File: src/rtl/hpdcache_pkg.sv
// hpdcache_pkg: shared sizing constants and helpers for HPDcache buffering blocks
package hpdcache_pkg;
  localparam int unsigned HPDCACHE_MSHR_SETS = 4;
  localparam int unsigned HPDCACHE_MSHR_WAYS = 2;
  localparam int unsigned HPDCACHE_REFILL_FIFO_MARGIN = 2;
  localparam int unsigned HPDCACHE_REFILL_FIFO_DEPTH =
    HPDCACHE_MSHR_SETS * HPDCACHE_MSHR_WAYS + HPDCACHE_REFILL_FIFO_MARGIN;
  function automatic int unsigned hpdcache_fifo_cnt_width(input int unsigned depth);
    return $clog2(depth + 1);
  endfunction
endpackage

File: src/rtl/hpdcache_cfg_fifo_if.sv
// hpdcache_cfg_fifo_if: push/pop handshake and status bundle of the configurable FIFO
interface hpdcache_cfg_fifo_if
  import hpdcache_pkg::*;
#(
  parameter int unsigned DATA_WIDTH = 64,
  parameter int unsigned DEPTH = 2
);
  localparam int unsigned CW = hpdcache_fifo_cnt_width(DEPTH);
  logic flush_i;
  logic w_i;
  logic wok_o;
  logic [DATA_WIDTH-1:0] wdata_i;
  logic r_i;
  logic rok_o;
  logic [DATA_WIDTH-1:0] rdata_o;
  logic [CW-1:0] count_o;
  logic afull_o;
  logic err_o;
  modport master (
    output flush_i, w_i, wdata_i, r_i,
    input  wok_o, rok_o, rdata_o, count_o, afull_o, err_o
  );
  modport slave (
    input  flush_i, w_i, wdata_i, r_i,
    output wok_o, rok_o, rdata_o, count_o, afull_o, err_o
  );
endinterface

File: src/rtl/hpdcache_fifo_regbank.sv
// hpdcache_fifo_regbank: flop storage, one write port, asynchronous read at raddr
module hpdcache_fifo_regbank #(
  parameter int unsigned DATA_WIDTH = 64,
  parameter int unsigned DEPTH = 2,
  parameter int unsigned PW = 1
) (
  input  logic clk_i,
  input  logic we,
  input  logic [PW-1:0] waddr,
  input  logic [DATA_WIDTH-1:0] wdata,
  input  logic [PW-1:0] raddr,
  output logic [DATA_WIDTH-1:0] rdata
);
  logic [DATA_WIDTH-1:0] mem [DEPTH];
  always_ff @(posedge clk_i)
    if (we) mem[waddr] <= wdata;
  assign rdata = mem[raddr];
endmodule

File: src/rtl/hpdcache_cfg_fifo.sv
// hpdcache_cfg_fifo: parametrised FIFO with optional feedthrough, flush, almost-full,
// occupancy and a sticky protocol-error flag.
module hpdcache_cfg_fifo
  import hpdcache_pkg::*;
#(
  parameter int unsigned DATA_WIDTH = 64,
  parameter int unsigned DEPTH = 2,
  parameter bit FEEDTHROUGH = 1'b0,
  parameter int unsigned AFULL_THRESH = DEPTH
) (
  input logic clk_i,
  input logic rst_i,
  hpdcache_cfg_fifo_if.slave fifo
);
  localparam int unsigned PW = (DEPTH > 1) ? $clog2(DEPTH) : 1;
  localparam int unsigned CW = hpdcache_fifo_cnt_width(DEPTH);
  logic [PW-1:0] rptr, wptr;
  logic [CW-1:0] count;
  logic err;
  logic empty, full, push, pop, bypass, wr, rd, err_set;
  logic [DATA_WIDTH-1:0] mem_rdata;
  function automatic logic [PW-1:0] ptr_inc(input logic [PW-1:0] p);
    return (p == PW'(DEPTH - 1)) ? '0 : p + 1'b1;
  endfunction
  assign empty = (count == '0);
  assign full = (count == CW'(DEPTH));
  assign fifo.wok_o = !full && !fifo.flush_i;
  assign fifo.rok_o = (!empty || (FEEDTHROUGH && fifo.w_i)) && !fifo.flush_i;
  assign fifo.rdata_o = (FEEDTHROUGH && empty) ? fifo.wdata_i : mem_rdata;
  assign fifo.count_o = count;
  assign fifo.afull_o = (count >= CW'(AFULL_THRESH));
  assign fifo.err_o = err;
  assign push = fifo.w_i && fifo.wok_o;
  assign pop = fifo.r_i && fifo.rok_o;
  // an empty feedthrough FIFO hands the pushed word straight to the consumer
  assign bypass = FEEDTHROUGH && empty && push && pop;
  assign wr = push && !bypass;
  assign rd = pop && !bypass;
  assign err_set = !fifo.flush_i && ((fifo.w_i && !fifo.wok_o) || (fifo.r_i && !fifo.rok_o));
  always_ff @(posedge clk_i or posedge rst_i)
    if (rst_i) begin
      rptr <= '0;
      wptr <= '0;
      count <= '0;
      err <= 1'b0;
    end else if (fifo.flush_i) begin
      rptr <= '0;
      wptr <= '0;
      count <= '0;
      err <= 1'b0;
    end else begin
      if (wr) wptr <= ptr_inc(wptr);
      if (rd) rptr <= ptr_inc(rptr);
      count <= count + CW'(wr) - CW'(rd);
      err <= err | err_set;
    end
  hpdcache_fifo_regbank #(
    .DATA_WIDTH(DATA_WIDTH),
    .DEPTH(DEPTH),
    .PW(PW)
  ) u_regbank (
    .clk_i(clk_i),
    .we(wr),
    .waddr(wptr),
    .wdata(fifo.wdata_i),
    .raddr(rptr),
    .rdata(mem_rdata)
  );
endmodule

File: src/flat_wrapper.sv
// flat-port wrapper written by rule: the top's interface ports become plain ports
module hpdcache_cfg_fifo_flat import hpdcache_pkg::*;
#(
  parameter int unsigned DATA_WIDTH = 64,
  parameter int unsigned DEPTH = 2,
  parameter bit FEEDTHROUGH = 1'b0,
  parameter int unsigned AFULL_THRESH = DEPTH
)
  (clk_i, rst_i, fifo_flush_i, fifo_w_i, fifo_wdata_i, fifo_r_i, fifo_wok_o, fifo_rok_o, fifo_rdata_o, fifo_count_o, fifo_afull_o, fifo_err_o);
  hpdcache_cfg_fifo_if #(.DATA_WIDTH(DATA_WIDTH), .DEPTH(DEPTH)) fifo_i ();
  input logic clk_i;
  input logic rst_i;
  input wire logic [$bits(fifo_i.flush_i)-1:0] fifo_flush_i;
  input wire logic [$bits(fifo_i.w_i)-1:0] fifo_w_i;
  input wire logic [$bits(fifo_i.wdata_i)-1:0] fifo_wdata_i;
  input wire logic [$bits(fifo_i.r_i)-1:0] fifo_r_i;
  output wire logic [$bits(fifo_i.wok_o)-1:0] fifo_wok_o;
  output wire logic [$bits(fifo_i.rok_o)-1:0] fifo_rok_o;
  output wire logic [$bits(fifo_i.rdata_o)-1:0] fifo_rdata_o;
  output wire logic [$bits(fifo_i.count_o)-1:0] fifo_count_o;
  output wire logic [$bits(fifo_i.afull_o)-1:0] fifo_afull_o;
  output wire logic [$bits(fifo_i.err_o)-1:0] fifo_err_o;
  assign fifo_i.flush_i = fifo_flush_i;
  assign fifo_i.w_i = fifo_w_i;
  assign fifo_i.wdata_i = fifo_wdata_i;
  assign fifo_i.r_i = fifo_r_i;
  assign fifo_wok_o = fifo_i.wok_o;
  assign fifo_rok_o = fifo_i.rok_o;
  assign fifo_rdata_o = fifo_i.rdata_o;
  assign fifo_count_o = fifo_i.count_o;
  assign fifo_afull_o = fifo_i.afull_o;
  assign fifo_err_o = fifo_i.err_o;
  hpdcache_cfg_fifo #(.DATA_WIDTH(DATA_WIDTH), .DEPTH(DEPTH), .FEEDTHROUGH(FEEDTHROUGH), .AFULL_THRESH(AFULL_THRESH)) u_core (.clk_i(clk_i), .rst_i(rst_i), .fifo(fifo_i));
endmodule
File: config.mk
export PLATFORM = ihp-sg13g2
export DESIGN_NAME = hpdcache_cfg_fifo_flat
export DESIGN_NICKNAME = d
export VERILOG_FILES = /design/src/rtl/hpdcache_pkg.sv /design/src/rtl/hpdcache_cfg_fifo_if.sv /design/src/rtl/hpdcache_fifo_regbank.sv /design/src/rtl/hpdcache_cfg_fifo.sv /design/src/flat_wrapper.sv
export SDC_FILE = /design/constraint.sdc
export NUM_CORES = 1
export LEC_CHECK = 0
export ABC_AREA = 1
export BUFFER_PORTS_ARGS = -buffer_cell sg13g2_buf_2
export CAP_MARGIN = 10
export CORE_MARGIN = 20
export CORE_UTILIZATION = 41
export DETAILED_ROUTE_END_ITERATION = 8
export SLEW_MARGIN = 10
export SYNTH_ARGS = -nofsm -noshare
export SYNTH_HDL_FRONTEND = slang
export SYNTH_SLANG_ARGS = --single-unit
export TNS_END_PERCENT = 5
File: constraint.sdc
create_clock -name clk_i -period 1.3 [get_ports clk_i]
set_clock_uncertainty 0.1 [all_clocks]
set_input_delay 0.39 -clock clk_i [delete_from_list [all_inputs] [get_ports clk_i]]
set_output_delay 0.39 -clock clk_i [all_outputs]
set_load 0.005 [all_outputs]
==> out/results.tsv, run 1 <==
metric	value	unit
post-route ant nets	0	
Power per Cell Area	923	nW/µm²
Clock transition at path regs	0.02	ns
DRC	0	
overall power	14.0	mW
Core Rows	43	
routed wl Metal3	9790	µm
clock latency on the worst-skew pair	0.36	ns
TritonCTS Buffers	49	
via count	4586	
gr usage total	6.50	%
Warnings, synthesis	1	
layout cell share with drive strength beyond 1	27.0	%
max cap viols	0	
CP Class	reg2out	
clock tree root buffer cell	buf_8	
io pins	139	
Non-Filler Instances	942	
largest fanout on the critical path	7	
crit share post-route	116	%
TAP cells	0	
most frequent cells in the layout	buf_2, nand2_1, o21ai_1, dfrbpq_1, tiehi	
DRT Pass-1 Iters	4	
GRT overflow	0	
# nets final	1008	
CP Buf/Inv Count	3	
Slew HR	93.0	%
worst path arrival time	1.02	ns
vias in the first global route	5055	
fmax	662	MHz
Initial Utilization	41.9	%
Setup crit start kind	flip-flop	
core area	26900	µm²
Top Metal Used	Metal4	
CTS tree	built	
Slowest cell on crit path	dfrbpq_2	
failing checks	fanout limit, setup timing	
type of the tightest min-delay check	in2reg	
Clock Sinks	133	
unrepaired setup endpoints after global routing	yes	
Die Span Y	206	µm
fill cell count	1433	
WHS	0.114	ns
Metal4 Routed Length	84	µm
# port buffers	138	
VDD IR-drop max	21.0	mV
status	finished, violations left	
antenna cells	0	
fin crit period	1.51	ns
worst setup margin	-0.211	ns
pins over their fanout limit	1	
CP top delay family	buffers and inverters	
Hold Vio Cnt, Final	0	
initial antenna violation count	0	
Synth Area per Inst	19.1	µm²
HPWL Detailed	15600	µm
largest net degree at the start of global routing	17	
area delta synth->final	34.9	%
die area	42300	µm²
final core utilization	56.5	%
Metal2 Routed Length	10400	µm
register bit total from synthesis	133	
setup TNS	-12.34	ns
share of the yosys chip area belonging to registers	57.8	%
final setup fails	66	
CP required	0.81	ns
CTS H-tree lvls	5	
library cells used by synthesis	23	
worst slew pin tran	0.174	ns
DRT iter0 DRCs	106	
GP Congestion	0.541	
first-pass GRT wire length	31500	µm
Leak	851	nW
wire length per cell	21.5	µm
crit end category	output pin	
most common cell after layout, fill and taps aside	buf_2	
aggregate routed wire length	20300	µm
mapped cell area	11300	µm²
worst path cell trace	buf_1 -> buf_8 -> mux2_1 -> buf_2	
Max clock buf depth	3	
slowest stage delay, CP	0.21	ns
DR vias/cell	4.87	
Die W	206	µm
Max Transition Viols Final	0	
# placed instances	885	
Mapped Cells	590	
## synth_stat cells
| cell type | n | share of area, % |
|---|---|---|
| nor2b_2 | 1 | 0.11 |
| mux2_1 | 64 | 10 |
| buf_2 | 5 | 0.40 |
| o21ai_1 | 130 | 10 |
| nand2_2 | 1 | 0.097 |
| buf_1 | 4 | 0.26 |
| dfrbpq_1 | 133 | 58 |
| nor3_2 | 1 | 0.14 |
| buf_8 | 20 | 4.2 |
| nand3_1 | 2 | 0.16 |
| nor2b_1 | 1 | 0.081 |
| inv_2 | 2 | 0.13 |
| buf_16 | 6 | 2.4 |
| a21oi_1 | 1 | 0.081 |
| tiehi | 1 | 0.064 |
| nand2_1 | 136 | 8.8 |
| buf_4 | 3 | 0.39 |
| nor3_1 | 1 | 0.081 |
| nand4_1 | 1 | 0.097 |
| nor2_1 | 7 | 0.45 |
| inv_1 | 68 | 3.3 |
| nor2_2 | 1 | 0.097 |
| nand2b_2 | 1 | 0.13 |
## worst min-delay path, cell delays in order
cell,delay (ns)
buf_2,0.06
inv_1,0.04
o21ai_1,0.06
## report_power, final
group | switching [mW] | internal (mW) | total [mW]
Sequential | 0.319 | 6.84 | 7.16
Combinational | 0.756 | 0.964 | 1.72
Clock | 1.49 | 3.65 | 5.14
## layout make-up
cell class,instances,area (µm²),share of cell area (%)
clock buffer,49,1500,9.90
clock inverter,5,27.2,0.179
inverter,70,385,2.53
multi-input combinational,348,3510,23.1
sequential,133,6520,42.9
tie,128,929,6.11
timing repair buffer,209,2330,15.3
## repair_timing
item	in CTS	in global routing
gates resized for setup	17	4
hold buffers	0	0
setup endpoints to repair	66	66
setup buffers	2	1
## flip-flops by register name, indices dropped and copies added, names as in the netlist
register / flops
u_core.fifo.count_o: 2
u_core.fifo.err_o: 1
u_core.rptr: 1
u_core.u_regbank.mem: 128
u_core.wptr: 1
## per-stage QoR
stage	cell area (µm²)	worst slack [ns]
after floorplan	12200	0.0585
after global placement	13500	-0.0636
after detailed placement	13500	-0.0778
after CTS	15200	-0.245
after global routing	15200	-0.279
final	15200	-0.211
## logic make-up after synthesis
group	synth area share, %
compound gates	10.5
buf+inv	11.1
flops	57.8
mux	10.3
other cells	0.0644
simple gates	10.2
## final timing paths
check                                            startpoint                     endpoint  slack [ns]  cells past startpoint
worst max-delay path                            u_core.rptr             fifo_rdata_o[33]       -0.21                      4
worst min-delay path                       fifo_wdata_i[45]  u_core.u_regbank.mem[1][45]        0.11                      3
worst max register to register       u_core.fifo.count_o[1]  u_core.u_regbank.mem[0][20]        0.16                      7
worst min register to register  u_core.u_regbank.mem[0][12]  u_core.u_regbank.mem[0][12]        0.18                      2
max in group asynchronous                             rst_i                  u_core.wptr        0.80                      2
min in group asynchronous                             rst_i       u_core.fifo.count_o[0]        0.27                      2
## layer usage
metal   vias to the layer above  track usage, %
Metal5                        -               0
Metal3                       22            11.4
Metal2                     1962            14.9
Metal1                     2602               -
Metal4                        0               0
Note: power is estimated with default switching activity, not from simulation.
==> inputs of run 2 (changes only) <==
CORE_ASPECT_RATIO = 0.75   (was not set)
GPL_TIMING_DRIVEN = 0   (was not set)
SYNTH_HIERARCHICAL = 1   (was not set)
==> out/results.tsv, run 2 <==
metric	value	unit
status	finished, violations left	
failing checks	fanout limit, setup timing	
post-route ant nets	0	
via count	5878	
crit share post-route	127	%
initial antenna violation count	0	
vias in the first global route	6405	
clock latency on the worst-skew pair	0.36	ns
GRT overflow	0	
area delta synth->final	36.1	%
DRC	0	
R2R Path Start	u_core/fifo.count_o[1]	
sw frac	21.5	%
largest cells by area after synthesis	dfrbpq_1, nand2_2, nand3_1	
CTS tree	built	
share of the yosys chip area belonging to registers	47.6	%
unrepaired setup endpoints after global routing	yes	
clock tree root buffer cell	buf_8	
# port buffers	138	
Power per Cell Area	838	nW/µm²
most common cell after layout, fill and taps aside	nand2_2	
Max Transition Viols Final	0	
Die W	251	µm
largest net degree at the start of global routing	17	
GP Congestion	0.527	
wire length per cell	24.5	µm
Mapped Cells	809	
Synth Area per Inst	16.9	µm²
Clk network pwr share	33.2	%
slowest stage delay, CP	0.20	ns
Synth area leader	dfrbpq_1	
fin crit period	1.65	ns
fmax	605	MHz
CP required	0.81	ns
Most flops, register	u_core/u_regbank/mem	
HPWL Detailed	22500	µm
final setup fails	190	
CTS H-tree lvls	5	
Post-synth top flop	dfrbpq_1	
CP startpoint	u_core/rptr	
Die Span Y	198	µm
WHS	0.108	ns
Logic pwr share	18.7	%
setup TNS	-45.42	ns
worst setup margin	-0.352	ns
DRT Pass-1 Iters	4	
TritonCTS Buffers	49	
Setup crit start kind	flip-flop	
Core Rows	41	
reg-to-reg endpoint	u_core/u_regbank/mem[0][2]	
first-pass GRT wire length	44300	µm
CP top delay family	buffers and inverters	
sw power	3.36	mW
io pins	139	
Placement Cell Area	16300	µm²
R2R depth	11	
pins over their fanout limit	1	
DR vias/cell	4.94	
max cap viols	0	
layout cell share with drive strength beyond 1	46.4	%
Hold EP	u_core/u_regbank/mem[1][63]	
# nets final	1257	
Initial Utilization	41.9	%
DRT iter0 DRCs	211	
Slowest cell on crit path	dfrbpq_2	
Slew HR	91.3	%
Max clock buf depth	3	
TAP cells	0	
aggregate routed wire length	29100	µm
Clock Sinks	133	
worst path arrival time	1.16	ns
crit end category	output pin	
mapped cell area	13700	µm²
die area	49800	µm²
core area	32700	µm²
worst reg-to-reg setup slack	-0.27	ns
register bit total from synthesis	133	
Reg power frac	48.2	%
# hold bufs at CTS	0	
worst slew pin tran	0.218	ns
post-route cell area	18600	µm²
top cells by instance count after synthesis	nand2_2, dfrbpq_1, nand3_1, nand2_1, inv_1	
largest fanout on the critical path	8	
fill cell count	1812	
Yosys top cell area share	47.6	%
antenna cells	0	
Hold Vio Cnt, Final	0	
Int Power	12.3	mW
hold path cells	3	
VDD IR-drop max	31.7	mV
Leak	1040	nW
CP Buf/Inv Count	5	
CP Class	reg2out	
HP Start	fifo_wdata_i[63]	
library cells used by synthesis	21	
type of the tightest min-delay check	in2reg	
count leader, synth	nand2_2	
max reg flops	128	
Clock transition at path regs	0.03	ns
gr usage total	7.87	%
worst path cell trace	buf_8 -> buf_16 -> buf_2 -> buf_8 -> o21ai_1 -> buf_2	
most frequent cells in the layout	nand2_2, buf_2, dfrbpq_1, nand3_1, tiehi	
overall power	15.6	mW
Warnings, synthesis	5	
## run 2: cell types whose count changed after synthesis, moves of 2 or more
cell     previous run  this run
nand2_2             1       244
nand3_1             2       131
o21ai_1           130        65
mux2_1             64         0
nand2_1           136        89
buf_16              6        16
buf_8              20        28
buf_2               5        10
buf_1               4         1
a21oi_1             1         3
## run 2: worst register-to-register path, stage by stage, from the launching register on
cell	delay, ns
dfrbpq_1	0.24
inv_1	0.07
nor2_1	0.06
nor3_2	0.17
buf_16	0.13
nand2_2	0.07
buf_16	0.09
buf_4	0.15
buf_16	0.11
buf_2	0.14
nand2_2	0.06
nand2_2	0.04
## run 2: cell families (layout without fill, tap and decap cells)
family                    after synthesis  count (layout)  synth area share [%]
buffers and inverters                 129             384                  14.1
and+or+nand+nor                       477             477                  33.7
xor gates and xnor gates                1               1                 0.106
DFF                                   133             133                  47.6
other                                   1             128                0.0530
AOI/OAI and AO/OA                      68              68                  4.50
## run 2: worst max path at each step
stage | end | slack (ns) | depth (start not counted)
4_1_cts | fifo_rdata_o[21] | -0.38 | 6
3_5_place_dp | u_core/u_regbank/mem[0][37] | -0.80 | 10
3_3_place_gp | u_core/u_regbank/mem[1][37] | -0.10 | 8
6_report | fifo_rdata_o[21] | -0.35 | 6
5_1_grt | fifo_rdata_o[32] | -0.43 | 7
2_1_floorplan | u_core/u_regbank/mem[1][10] | 0.06 | 8
## run 2: power by group through the flow
stage / sequential, mW / clock, mW / combinational [mW]
floorplan: 7.45 / 0 / 1.73
global placement: 7.52 / 0 / 2.57
detailed placement: 7.55 / 0 / 2.70
CTS: 7.52 / 5.24 / 2.88
global route: 7.61 / 5.44 / 3.24
finish: 7.52 / 5.18 / 2.92
## run 2: what timing repair did
| action | in CTS | in global routing |
|---|---|---|
| resized for setup | 90 | 25 |
| setup buffers | 2 | 6 |
| pin swaps | 22 | 12 |
| endpoints found under the setup margin | 192 | 193 |
## run 2: area by class of cell
| cell class | instances | area, µm² | area share [%] |
|---|---|---|---|
| flip-flops and latches | 133 | 6520 | 35.0 |
| multi-input cells | 546 | 5290 | 28.4 |
| repair buffers | 202 | 2260 | 12.1 |
| plain buffers | 57 | 1710 | 9.18 |
| clock buffers | 49 | 1500 | 8.07 |
| tie cells | 128 | 929 | 4.98 |
| inverters | 71 | 403 | 2.16 |
| clock inverters | 5 | 27.2 | 0.146 |
## run 2: per-stage QoR
stage          worst slack [ns]  std cells  util [%]
2_1_floorplan            0.0577        936         -
3_3_place_gp             -0.100       1074      48.6
3_5_place_dp             -0.798       1130      49.8
4_1_cts                  -0.381       1186      56.2
5_1_grt                  -0.434       1191      57.1
6_report                 -0.352       1191      57.1
## run 2: metal layers
layer	vias up	routed length, µm	track usage, %
Metal1	3297	-	-
Metal2	2559	15200	17.8
Metal3	22	13900	14.0
Metal4	0	88	0.0967
Metal5	-	0	0
==> inputs of run 3 (changes only) <==
CORE_UTILIZATION = 55   (was 41)
PLACE_DENSITY = 0.82   (was not set)
clock period = 1.9 ns   (was 1.3 ns; I/O delays follow)
==> out/results.tsv, run 3 (same netlist as run 2, synthesis figures left out) <==
metric	value	unit
Power per Cell Area	584	nW/µm²
post-route cell area	18300	µm²
CP Class	reg2out	
Logic pwr share	18.5	%
Die W	222	µm
Slowest cell on crit path	dfrbpq_2	
most common cell after layout, fill and taps aside	nand2_2	
type of the tightest min-delay check	reg2reg	
worst path cell trace	buf_8 -> buf_16 -> buf_2 -> buf_8 -> nand2_1 -> o21ai_1 -> buf_2	
area delta synth->final	33.5	%
DRT iter0 DRCs	303	
largest net degree at the start of global routing	17	
worst path arrival time	1.17	ns
worst setup margin	0.0596	ns
Initial Utilization	56.9	%
layout cell share with drive strength beyond 1	43.0	%
fin crit period	1.84	ns
pins over their fanout limit	1	
aggregate routed wire length	30200	µm
HPWL Detailed	22400	µm
io pins	139	
status	finished, violations left	
Placement Cell Area	16300	µm²
Core Rows	35	
Max clock buf depth	3	
Int Power	8.33	mW
final core utilization	76.0	%
fill cell count	1049	
Max Transition Viols Final	0	
Slew HR	83.9	%
via count	6170	
Die Span Y	177	µm
CTS H-tree lvls	5	
crit end category	output pin	
register area	6520	µm²
GRT overflow	0	
initial antenna violation count	0	
unrepaired setup endpoints after global routing	yes	
Hold Vio Cnt, Final	0	
dpl ws	-0.368	ns
Reg power frac	48.3	%
post-route ant nets	0	
antenna cells	0	
GP Congestion	0.540	
failing checks	fanout limit	
vias in the first global route	6455	
worst reg-to-reg setup slack	0.12	ns
max cap viols	0	
TritonCTS Buffers	49	
wire length per cell	25.3	µm
gr usage total	10.1	%
core area	24100	µm²
DR vias/cell	5.17	
final setup fails	0	
area of the multi-input gates	5250	µm²
first-pass GRT wire length	45200	µm
crit share post-route	96.9	%
DRC	0	
largest fanout on the critical path	8	
most frequent cells in the layout	nand2_2, buf_2, dfrbpq_1, nand3_1, tiehi	
VDD IR-drop max	16.7	mV
max reg flops	128	
TAP cells	0	
Leak	538	nW
CP required	1.23	ns
clock tree root buffer cell	buf_8	
Most flops, register	u_core/u_regbank/mem	
sw power	2.35	mW
Clock transition at path regs	0.02	ns
die area	39300	µm²
Clk network pwr share	33.2	%
# nets final	1259	
# port buffers	138	
Setup crit start kind	flip-flop	
# hold bufs at CTS	0	
worst slew pin tran	0.403	ns
clock latency on the worst-skew pair	0.37	ns
slowest stage delay, CP	0.21	ns
DRT Pass-1 Iters	4	
Clock Sinks	133	
sw frac	22.0	%
fmax	543	MHz
CTS tree	built	
==> run 3: changes by cell type in the layout (fill, tap and decap cells not counted) <==
| cell | previous run | this run |
|---|---|---|
| nand2_1 | 76 | 88 |
| buf_1 | 19 | 49 |
| nand2_2 | 257 | 245 |
| buf_4 | 6 | 3 |
| buf_16 | 45 | 38 |
| buf_2 | 166 | 148 |
==> run 3: final timing paths <==
path	startpoint	endpoint	cells after the start
setup / recovery	u_core/rptr	fifo_rdata_o[53]	7
hold / removal	u_core/u_regbank/mem[0][22]	u_core/u_regbank/mem[0][22]	2
setup reg to reg	u_core/fifo.count_o[1]	u_core/u_regbank/mem[0][55]	11
hold reg to reg	u_core/u_regbank/mem[0][22]	u_core/u_regbank/mem[0][22]	2
max in group asynchronous	rst_i	u_core/rptr	2
min in group asynchronous	rst_i	u_core/wptr	2
==> run 3: cell type report <==
| class | instances | area share [%] |
|---|---|---|
| plain buffers | 58 | 8.84 |
| clock buffers | 49 | 8.23 |
| clock inverters | 5 | 0.149 |
| inverters | 71 | 2.20 |
| multi-input cells | 546 | 28.7 |
| flip-flops and latches | 133 | 35.6 |
| tie cells | 128 | 5.08 |
| repair buffers | 203 | 11.2 |
==> run 3: per-stage QoR <==
step / instances / hold WS (ns) / total power, mW / setup TNS [ns]
after floorplan: 936 / 0.165 / 6.28 / 0
after global placement: 1074 / 0.174 / 6.86 / 0
after detailed placement: 1130 / 0.179 / 7.02 / -37.65
after CTS: 1184 / 0.186 / 10.6 / -0.0334
after global routing: 1193 / 0.195 / 11.1 / -0.191
final: 1193 / 0.185 / 10.7 / 0
==> run 3: power by group through the flow <==
stage               Combinational (mW)  Sequential [mW]  Clock (mW)
floorplan                         1.19             5.10           0
global placement                  1.73             5.14           0
detailed placement                1.85             5.17           0
CTS                               1.91             5.15        3.55
global route                      2.17             5.20        3.70
finish                            1.97             5.16        3.55
==> run 3: routing by layer <==
layer   track usage, %  vias to the layer above  wire [µm]
Metal5               0                        -          0
Metal2            25.6                     2752      17000
Metal4          0.0338                        0        538
Metal1               -                     3312          -
Metal3            16.0                      106      12700
==> run 3: critical path, delay by kind of cell, from the launching register on <==
kind,cells,cell delay (ns)
DFF,1,0.21
buffers and inverters,5,0.48
and+or+nand+nor,1,0.06
AOI/OAI and AO/OA,1,0.05
==> run 3: what timing repair did <==
item                       CTS  global route
pin swaps                    3             5
gates resized for setup     38            18
setup buffers                0             9
setup endpoints to repair  165            50
